`config.mk`:
```
export PLATFORM = asap7
export DESIGN_NAME = div_ctrl
export DESIGN_NICKNAME = d
export VERILOG_FILES = /design/src/rtl/div_ctrl.sv
export SDC_FILE = /design/constraint.sdc
export NUM_CORES = 1
export LEC_CHECK = 0
export ABC_AREA = 1
export BUFFER_PORTS_ARGS = -buffer_cell BUFx4_ASAP7_75t_R
export CAP_MARGIN = 20
export CELL_PAD_IN_SITES_DETAIL_PLACEMENT = 1
export CELL_PAD_IN_SITES_GLOBAL_PLACEMENT = 1
export CORE_MARGIN = 3
export CORE_UTILIZATION = 35
export CORNER = WC
export CTS_CLUSTER_SIZE = 28
export DETAILED_ROUTE_END_ITERATION = 16
export PLACE_DENSITY = 0.88
export SETUP_SLACK_MARGIN = 20.0
export SKIP_LAST_GASP = 1
export SLEW_MARGIN = 20
export SYNTH_ARGS = -nofsm -noshare
export SYNTH_HDL_FRONTEND = slang
export SYNTH_SLANG_ARGS = --single-unit
export TNS_END_PERCENT = 100
```
`constraint.sdc`:
```
# times in ps, capacitances in fF
create_clock -name div_clk -period 1065 [get_ports div_clk]
set_input_delay 213 -clock div_clk [delete_from_list [all_inputs] [get_ports div_clk]]
set_output_delay 213 -clock div_clk [all_outputs]
set_load 1 [all_outputs]
```
`src/rtl/div_ctrl.sv`:
```
// div_ctrl: sequencer between EX and the iterative 32-bit divider.
// Owns HI/LO, stalls the pipe during a divide, handles flush/div-by-zero/timeout.
module div_ctrl #(
   parameter int unsigned TIMEOUT   = 40,
   parameter bit          ZERO_SKIP = 1'b1
) (
   input  logic        div_clk,
   input  logic        rst,
   input  logic        req_valid,
   input  logic        req_signed,
   input  logic [31:0] req_x,
   input  logic [31:0] req_y,
   output logic        req_ready,
   input  logic        cancel,
   input  logic [1:0]  hilo_we,
   input  logic [31:0] hilo_wdata,
   output logic [31:0] hi,
   output logic [31:0] lo,
   output logic        stall,
   output logic        done,
   output logic        timeout_err,
   output logic        dv_div,
   output logic        dv_signed,
   output logic [31:0] dv_x,
   output logic [31:0] dv_y,
   output logic        dv_rst,
   input  logic [31:0] dv_s,
   input  logic [31:0] dv_r,
   input  logic        dv_complete
);

   localparam int CW = $clog2(TIMEOUT);

   typedef enum logic [1:0] {
      S_IDLE,
      S_RUN,
      S_FLUSH
   } state_e;

   state_e          state_q, state_d;
   logic [CW-1:0]   cnt_q, cnt_d;
   logic [31:0]     hi_q, hi_d;
   logic [31:0]     lo_q, lo_d;
   logic [31:0]     x_q, x_d;
   logic [31:0]     y_q, y_d;
   logic            sgn_q, sgn_d;
   logic            done_q, done_d;
   logic            terr_q, terr_d;

   always_comb begin
      state_d = state_q;
      cnt_d   = cnt_q;
      hi_d    = hi_q;
      lo_d    = lo_q;
      x_d     = x_q;
      y_d     = y_q;
      sgn_d   = sgn_q;
      done_d  = 1'b0;
      terr_d  = terr_q;

      // MTHI/MTLO first so a divide result below overrides them
      if (hilo_we[1]) hi_d = hilo_wdata;
      if (hilo_we[0]) lo_d = hilo_wdata;

      unique case (state_q)
         S_IDLE: begin
            if (cancel) begin
               state_d = S_IDLE;
            end else if (req_valid) begin
               if (ZERO_SKIP && (req_y == 32'd0)) begin
                  hi_d   = req_x;
                  lo_d   = 32'hFFFF_FFFF;
                  done_d = 1'b1;
               end else begin
                  x_d     = req_x;
                  y_d     = req_y;
                  sgn_d   = req_signed;
                  cnt_d   = '0;
                  state_d = S_RUN;
               end
            end
         end
         S_RUN: begin
            cnt_d = cnt_q + 1'b1;
            if (dv_complete) begin
               lo_d    = dv_s;
               hi_d    = dv_r;
               done_d  = 1'b1;
               state_d = S_IDLE;
            end else if (cancel) begin
               state_d = S_FLUSH;
            end else if (cnt_q == CW'(TIMEOUT - 1)) begin
               terr_d  = 1'b1;
               state_d = S_FLUSH;
            end
         end
         S_FLUSH: begin
            state_d = S_IDLE;
         end
         default: begin
            state_d = S_IDLE;
         end
      endcase
   end

   always_ff @(posedge div_clk) begin
      if (rst) begin
         state_q <= S_IDLE;
         cnt_q   <= '0;
         hi_q    <= '0;
         lo_q    <= '0;
         x_q     <= '0;
         y_q     <= '0;
         sgn_q   <= 1'b0;
         done_q  <= 1'b0;
         terr_q  <= 1'b0;
      end else begin
         state_q <= state_d;
         cnt_q   <= cnt_d;
         hi_q    <= hi_d;
         lo_q    <= lo_d;
         x_q     <= x_d;
         y_q     <= y_d;
         sgn_q   <= sgn_d;
         done_q  <= done_d;
         terr_q  <= terr_d;
      end
   end

   assign req_ready   = (state_q == S_IDLE) & ~rst;
   assign stall       = (state_q != S_IDLE);
   assign dv_div      = (state_q == S_RUN);
   assign dv_rst      = rst | (state_q == S_FLUSH);
   assign dv_signed   = sgn_q;
   assign dv_x        = x_q;
   assign dv_y        = y_q;
   assign hi          = hi_q;
   assign lo          = lo_q;
   assign done        = done_q;
   assign timeout_err = terr_q;

endmodule

```
==> results.md, run 1 <==
- # setup viols final: 0
- Crit. End Element: output pin
- I/O Buffers: 302
- Setup CP Type: flip-flop to output pin
- Vias: 8729
- Initial Utilization: 35.7%
- RSZ-0062 raised after global routing: false
- Largest net degree at the start of global routing: 77
- Hold depth: 2
- Min cycle time layout: 693 ps
- Slew Limit Headroom: 24.0%
- Mapped Cells: 913
- Status: finished clean
- # placed instances: 1289
- Routed WL: 3630 µm
- Worst-path clk slew: 26 ps
- Synth top area cells: DFFHQNx1 37%, AOI21x1 15%, OA21x2 11%
- Yosys top cell area share: 37.4%
- Seq/Total Area, Yosys: 37.4%
- Final hold violation count: 0
- Latest clock arrival within the worst-skew pair: 126 ps
- Worst Path Max Fanout: 25
- CTS Buf Count: 17
- Synth-to-layout area growth: 34.5%
- Gr usage total: 7.76%
- Mapped cell area: 108 µm²
- Tightest Pin Transition: 243 ps
- Post-Layout Cell Count: 1323
- Clock Sinks: 139
- Vias in the first global route: 8668
- Clock Path Buffers: 2
- Pwr/cell area: 2490 nW/µm²
- Total die area: 557 µm²
- Max-Cap Viols: 0
- Setup crit start kind: flip-flop
- Syn nets: 1081
- Final net count: 1350
- DRT iter0 DRCs: 100
- CTS tree: built
- Syn avg cell area: 0.119 µm²
- Diode count: 0
- Die Ht: 23.6 µm
- Setup tns final: 0 ps
- Hold crit path type: flip-flop to flip-flop
- TritonRoute pass-1 iters: 4
- VDD IR-drop max: 0.00101 V
- Clk_skew: 8.92 ps
- Unique cell type count in the Yosys netlist: 21
- Pleak: 2130 nW
- # hold bufs at CTS: 0
- Post-CTS sizing: 0
- Max-slew violations: 0
- Worst Reg2Reg Path Length in Cells: 6
- Via density: 6.60
- Worst Path Arrival: 480 ps
- Routed WL per cell: 2.75 µm
- Grt ovf: 0
- Yosys reg bits: 139
- Setup bufs post-CTS: 0
- First-pass GRT wire length: 5260 µm
- CTS root buffer: BUFx4
- Post-route ant nets: 0
- Dominant cell type by area after synthesis: DFFHQNx1
- Critical Path RT: 852 ps
- Tcrit/Tclk final: 65.1%
- Core ar.: 303 µm²
- GPL Wtd Cong: 0.557
- Row Count: 64
- I/O pins: 303
- H-tree depth: 4
- DRC Markers: 0
- Fmax: 1440 MHz
- Share of cells above drive strength 1: 43.3%
- Warnings from Yosys: 1
- Final HPWL DP: 2900 µm
- Die Wd: 23.6 µm
## cell usage after synthesis
cell type,instances
AO21x1,91
OA21x2,112
NAND2x1,46
DFFHQNx1,139
BUFx3,10
NOR2x1,91
AND3x1,5
BUFx6f,8
NAND2x2,5
BUFx4,3
INVx2,2
NOR2x2,1
BUFx4f,2
OR3x1,15
OAI21x1,4
AND2x2,52
BUFx2,40
NOR3x1,2
NAND3x1,3
INVx1,144
AOI21x1,138
## critical path, cell delays in order, from the launching register on
cell	delay, ps
DFFHQNx1	112
NAND2x2	106
INVx1	68
BUFx4	63
## power breakdown
group / internal, W / total (W) / switching, W
clock network: 0.0000993 / 0.000153 / 0.0000534
logic: 0.0000415 / 0.0000727 / 0.0000296
registers: 0.000132 / 0.000138 / 0.00000570
## final timing paths
path | to | start | slack, ps
setup / recovery | dv_div | state_q[1] | 372
hold / removal | cnt_q[5] | cnt_q[5] | 93
setup reg to reg | hi[13] | state_q[1] | 547
hold reg to reg | cnt_q[5] | cnt_q[5] | 93
## registers in the layout (all words and copies together) (netlist names)
signal       flops
dv_signed        1
dv_x            32
state_q          2
lo              32
timeout_err      1
done             1
hi              32
dv_y            32
cnt_q            6
## layout make-up
cell class	count	area (µm²)
clock inverter	6	0.787
tap	128	3.73
multi-input combinational	565	55.9
sequential	139	40.5
fill	2042	158
clock buffer	26	6.15
timing repair buffer	313	32.2
inverter	146	6.43
## layer usage
layer | vias to the layer above | wire length, µm | GRT usage, % | part of all wire [%]
M1 | 3449 | - | - | -
M2 | 4555 | 1190 | 13.8 | 33
M5 | 10 | 460 | 5.81 | 13
M4 | 217 | 542 | 6.11 | 15
M7 | - | 0 | 0 | 0
M3 | 488 | 1440 | 13.1 | 40
M6 | 10 | 0 | 0 | 0
## cell families (layout without fill, tap and decap cells)
family,count (synthesis),after routing,share of synthesized area [%]
and+or+nand+nor,220,220,18.4
DFF,139,139,37.4
AOI/OAI and AO/OA,345,345,33.2
buffers and inverters,209,491,11.0
## through the flow
step | cell area [µm²] | setup slack [ps] | total power (W) | hold WS [ps] | util, %
finish | 146 | 372 | 0.000364 | 92.6 | 48.1
global route | 146 | 349 | 0.000374 | 97.4 | 48.1
CTS | 145 | 365 | 0.000367 | 93.6 | 47.9
detailed placement | 138 | 393 | 0.000215 | 93.4 | 45.6
global placement | 138 | 395 | 0.000214 | 93.0 | 45.6
floorplan | 108 | 504 | 0.000182 | 88.5 | -
## cells in the final DEF, fill, tap and decap left out, types with 4 or more instances in the layout
master and n:
NAND2x2 5, OR3x1 15, BUFx10 18, DFFHQNx1 139, AO21x1 91, OA21x2 112
BUFx24 5, BUFx2 5, BUFx4 302, INVx1 143, AOI21x1 138, OAI21x1 4
NAND2x1 46, NOR2x1 91, AND3x1 5, AND2x2 52
Note: power is estimated with default switching activity, not from simulation.
==> run 2, diff against run 1 <==
--- a/config.mk
+++ b/config.mk
@@ -15,7 +15,7 @@
 export CORNER = WC
 export CTS_CLUSTER_SIZE = 28
 export DETAILED_ROUTE_END_ITERATION = 16
-export PLACE_DENSITY = 0.88
+export PLACE_DENSITY = 0.91
 export SETUP_SLACK_MARGIN = 20.0
 export SKIP_LAST_GASP = 1
 export SLEW_MARGIN = 20
==> constraint.sdc (replaced) <==
# times in ps, capacitances in fF
create_clock -name div_clk -period 595 [get_ports div_clk]
set_input_delay 119 -clock div_clk [delete_from_list [all_inputs] [get_ports div_clk]]
set_output_delay 119 -clock div_clk [all_outputs]
set_load 1 [all_outputs]
==> results.md, run 2 (synthesis results as in run 1) <==
- Synth-to-layout area growth: 33.8%
- TritonRoute pass-1 iters: 4 (unchanged)
- Worst Path Arrival: 405 ps (-75 ps)
- Setup CP Type: flip-flop to output pin
- R2R setup slack: 128 ps (-419 ps)
- Worst Path Max Fanout: 8 (-68%)
- CP cell instances: NAND2x2 -> INVx1 -> BUFx4
- Routed WL per cell: 2.80 µm (+2.0%)
- Max-Cap Viols: 0 (unchanged)
- Gr usage total: 7.93% (+0.17 points)
- Setup crit start kind: flip-flop
- Hold depth: 3 (+1)
- Capturing point of the worst reg2reg path: lo[11]
- Post-route ant nets: 0 (unchanged)
- Vias in the first global route: 8786 (+1.4%)
- # setup viols final: 0 (unchanged)
- Row Count: 64 (unchanged)
- # hold bufs at CTS: 0 (unchanged)
- Die Wd: 23.6 µm (unchanged)
- Clock Sinks: 139 (unchanged)
- GPL Wtd Cong: 0.564 (+1.2%)
- Via density: 6.60 (about the same)
- Total die area: 557 µm² (unchanged)
- Clock Path Buffers: 2 (unchanged)
- DRC Markers: 0 (unchanged)
- Min cycle time layout: 524 ps
- Latest clock arrival within the worst-skew pair: 128 ps (about the same)
- CTS root buffer: BUFx4
- Clk_skew: 10.6 ps (+1.64 ps)
- Die Ht: 23.6 µm (unchanged)
- Final HPWL DP: 2990 µm (+3.2%)
- First-pass GRT wire length: 5370 µm (+2.0%)
- Tcrit/Tclk final: 88.0%
- Final net count: 1359 (+0.67%)
- DRT iter0 DRCs: 102 (+2.0%)
- Pwr/cell area: 4090 nW/µm² (+64%)
- Setup bufs post-CTS: 0 (unchanged)
- I/O pins: 303 (unchanged)
- Setup tns final: 0 ps (unchanged)
- Largest net degree at the start of global routing: 65 (-16%)
- CP bufs+invs: 2 (unchanged)
- Initial Utilization: 35.7% (unchanged)
- Hold endpoint: hi[27]
- Worst-path clk slew: 24 ps (-2 ps)
- Status: finished clean
- Worst Reg2Reg Path Length in Cells: 5 (-1)
- I/O Buffers: 302 (unchanged)
- Vias: 8785 (+0.64%)
- VDD IR-drop max: 0.00160 V (+59%)
- Tightest Pin Transition: 223 ps (-20.4 ps)
- Worst path depth: 3 (unchanged)
- Final total power: 0.000593 W (+63%)
- Most frequent cells in the layout: 302 x BUFx4, 143 x INVx1, 139 x DFFHQNx1
- Final Worst Setup Slack: 71.3 ps (-301 ps)
- Pre-CTS WS: 93.9 ps (-299 ps)
- Worst r2r src: state_q[1]
- RSZ-0062 raised after global routing: false
- Max incr delay on CP: 111 ps (about the same)
- Grt ovf: 0 (unchanged)
- Diode count: 0 (unchanged)
- Final hold violation count: 0 (unchanged)
- CTS Buf Count: 17 (unchanged)
- Core ar.: 303 µm² (unchanged)
- CP max-delay cell: DFFHQNx1
- CP delay by family, top: flip-flops
- Post-CTS sizing: 0 (unchanged)
- Max-slew violations: 0 (unchanged)
- Commonest non-fill, non-tap cell in the layout: BUFx4
- Worst hold start: req_x[27]
- CTS tree: built
- Pleak: 2100 nW (-1.3%)
- Slew Limit Headroom: 30.4% (+6.4 points)
- Hold crit path type: input port to flip-flop
- Routed WL: 3730 µm (+2.7%)
- Crit. End Element: output pin
- Share of cells above drive strength 1: 43.8% (+0.42 points)
- H-tree depth: 4 (unchanged)
- Fmax: 1910 MHz
- Critical Path RT: 476 ps (-376 ps)
## run 2: changes by cell type in the layout (fill, tap and decap cells not counted), moves of 2 or more
cell,previous run,this run
BUFx24,5,1
INVx3,2,8
BUFx5,3,5
BUFx3,2,5
BUFx6f,1,3
BUFx2,5,7
BUFx16f,0,2
BUFx12f,2,0
BUFx4f,1,3
## run 2: area by class of cell
type,instances,area [µm²]
clock buffers,23,4.43
clock inverters,9,0.685
fillers,2033,158
inverters,146,6.43
multi-input cells,565,55.9
flip-flops and latches,139,40.5
well taps,128,3.73
repair buffers,322,33.3
## run 2: worst register-to-register path: cells and delay by family, from the launching register on
family	cells	stage delay (ps)
AND/OR/NAND/NOR	2	119
buffers and inverters	1	117
AO/OA/AOI/OAI	2	95
flip-flops	1	111
## run 2: worst max path at each step
stage / slack (ps) / startpoint / to
global placement: 104 / req_y[19] / dv_y[26]
detailed placement: 94 / req_y[19] / dv_y[26]
finish: 71 / state_q[1] / dv_div
global route: 49 / state_q[0] / dv_div
floorplan: 184 / req_y[16] / hi[22]
CTS: 67 / state_q[1] / dv_div
## run 2: where the power goes
group          switching, W  internal [W]
clock network     0.0000906      0.000125
logic             0.0000537     0.0000749
registers         0.0000103      0.000236
total              0.000155      0.000436
## run 2: per-stage QoR
| stage | area, µm² | std cells | hold WS [ps] | util, % |
|---|---|---|---|---|
| after detailed placement | 139 | 1298 | 94.7 | 45.9 |
| after CTS | 144 | 1330 | 33.6 | 47.6 |
| after global routing | 145 | 1332 | 28.6 | 47.8 |
| after global placement | 139 | 1298 | 93.3 | 45.9 |
| final | 145 | 1332 | 37.0 | 47.8 |
| after floorplan | 108 | 913 | 88.5 | - |
## run 2: per-layer routing
layer	GRT usage [%]	vias to the layer above	wire length, µm
M7	0	-	0
M6	0	6	0
M5	5.04	6	398
M4	6.09	201	553
M3	14.1	506	1550
M2	14.2	4599	1230
M1	-	3467	-
==> run 3, diff against run 2 <==
--- a/config.mk
+++ b/config.mk
@@ -15,7 +15,8 @@
 export CORNER = WC
 export CTS_CLUSTER_SIZE = 28
 export DETAILED_ROUTE_END_ITERATION = 16
-export PLACE_DENSITY = 0.91
+export PLACE_DENSITY = 0.88
+export REMOVE_ABC_BUFFERS = 1
 export SETUP_SLACK_MARGIN = 20.0
 export SKIP_LAST_GASP = 1
 export SLEW_MARGIN = 20
==> constraint.sdc (replaced) <==
# times in ps, capacitances in fF
create_clock -name div_clk -period 670 [get_ports div_clk]
set_input_delay 134 -clock div_clk [delete_from_list [all_inputs] [get_ports div_clk]]
set_output_delay 134 -clock div_clk [all_outputs]
set_load 1 [all_outputs]
==> results.md, run 3 (synthesis results as in run 1) <==
- Row Count: 64 (unchanged)
- Hold crit path type: input port to flip-flop
- First-pass GRT wire length: 5230 µm (-2.5%)
- GR Util M2: 13.8% (-0.41 points)
- # hold bufs at CTS: 0 (unchanged)
- Pwr/cell area: 3860 nW/µm² (-5.6%)
- I/O pins: 303 (unchanged)
- Share of cells above drive strength 1: 43.5% (-0.28 points)
- Status: finished clean
- Largest net degree at the start of global routing: 65 (unchanged)
- Worst-path clk slew: 26 ps (+2 ps)
- Crit. End Element: output pin
- Max incr delay on CP: 103 ps (-8 ps)
- Min cycle time layout: 600 ps
- Routed WL: 3620 µm (-2.9%)
- GPL Wtd Cong: 0.552 (-2.1%)
- M3 Use GR: 13.4% (-0.67 points)
- Grt ovf: 0 (unchanged)
- Initial Utilization: 35.7% (unchanged)
- Worst Path Arrival: 466 ps (+61 ps)
- Setup tns final: 0 ps (unchanged)
- DRT iter0 DRCs: 129 (+26%)
- Gr busiest metal: M2
- CP bufs+invs: 4 (+2)
- Setup CP Type: flip-flop to output pin
- Gr usage total: 7.72% (-0.21 points)
- Vias: 8751 (-0.39%)
- Setup bufs post-CTS: 0 (unchanged)
- H-tree depth: 4 (unchanged)
- Die Ht: 23.6 µm (unchanged)
- Commonest non-fill, non-tap cell in the layout: BUFx4
- Final-layout fill cell count: 2068 (+1.7%)
- Via density: 6.60 (about the same)
- Tightest Pin Transition: 236 ps (+13.3 ps)
- Setup crit start kind: flip-flop
- # setup viols final: 0 (unchanged)
- Post-CTS sizing: 0 (unchanged)
- Final hold violation count: 0 (unchanged)
- DRC Markers: 0 (unchanged)
- Die Wd: 23.6 µm (unchanged)
- Routed WL per cell: 2.73 µm (-2.5%)
- Synth-to-layout area growth: 33.9% (about the same)
- CP cell instances: INVx2 -> NAND2x2 -> BUFx3 -> INVx1 -> BUFx4
- CTS root buffer: BUFx4
- Most frequent cells in the layout: 302 x BUFx4, 143 x INVx1, 139 x DFFHQNx1
- I/O Buffers: 302 (unchanged)
- Clock Path Buffers: 2 (unchanged)
- Max-Cap Viols: 0 (unchanged)
- Latest clock arrival within the worst-skew pair: 125 ps (-2 ps)
- Diode count: 0 (unchanged)
- CTS Buf Count: 17 (unchanged)
- Post-route ant nets: 0 (unchanged)
- RSZ-0062 raised after global routing: false
- Final HPWL DP: 2890 µm (-3.4%)
- Tcrit/Tclk final: 89.5%
- Pleak: 2100 nW (+0.16%)
- Max-slew violations: 0 (unchanged)
- CP delay by family, top: buffers and inverters
- Core ar.: 303 µm² (unchanged)
- TritonRoute pass-1 iters: 4 (unchanged)
- Critical Path RT: 536 ps (+60 ps)
- CTS tree: built
- CP max-delay cell: DFFHQNx1
- Total die area: 557 µm² (unchanged)
- Slew Limit Headroom: 26.2% (-4.2 points)
- Clock Sinks: 139 (unchanged)
- Clk_skew: 8.77 ps (-1.78 ps)
- Fmax: 1670 MHz
- Final net count: 1354 (-0.37%)
- Vias in the first global route: 8637 (-1.7%)
- Final Util: 47.8% (about the same)
- M4 Track Usage GR: 6.45% (+0.37 points)
- Worst Path Max Fanout: 24 (+16)
- VDD IR-drop max: 0.00159 V (-0.65%)
-- run 3: report_power, final --
part / internal, W / switching, W
Sequential: 0.000210 / 0.00000898
Combinational: 0.0000660 / 0.0000470
Clock: 0.000145 / 0.0000813
Total: 0.000421 / 0.000137
-- run 3: metal layers --
layer,wire length [µm],share of wire (%)
M6,0,0
M3,1460,40
M4,567,16
M2,1220,34
M7,0,0
M5,379,10
-- run 3: final timing paths --
check / startpoint / depth (start not counted) / end / slack (ps)
max reg2reg: state_q[1] / 7 / dv_x[26] / 196
max: state_q[0] / 5 / dv_div / 70
min: req_x[23] / 3 / hi[23] / 54
min reg2reg: cnt_q[5] / 2 / cnt_q[5] / 94
-- run 3: per-stage QoR --
step           area [µm²]  total power [W]  std cells  setup slack, ps  hold WS [ps]
2_1_floorplan         103         0.000281        850             -373          88.5
3_3_place_gp          139         0.000340       1295              152          93.8
3_5_place_dp          139         0.000341       1295              147          95.0
4_1_cts               145         0.000565       1326             24.2          50.9
5_1_grt               145         0.000578       1326             47.9          44.5
6_report              145         0.000560       1326             70.4          54.1
-- run 3: area by class of cell --
| cell class | instances | area [µm²] | share of cell area (%) |
|---|---|---|---|
| inverter | 146 | 6.43 | 4.43 |
| multi-input combinational | 565 | 55.9 | 38.5 |
| clock buffer | 26 | 5.79 | 3.99 |
| tap | 128 | 3.73 | 2.57 |
| sequential | 139 | 40.5 | 27.9 |
| timing repair buffer | 317 | 32.3 | 22.3 |
| clock inverter | 5 | 0.394 | 0.271 |
-- run 3: worst min-delay path: cells and delay by family --
kind | cells | cell delay, ps
buffers and inverters | 1 | 35
AOI/OAI and AO/OA | 2 | 31
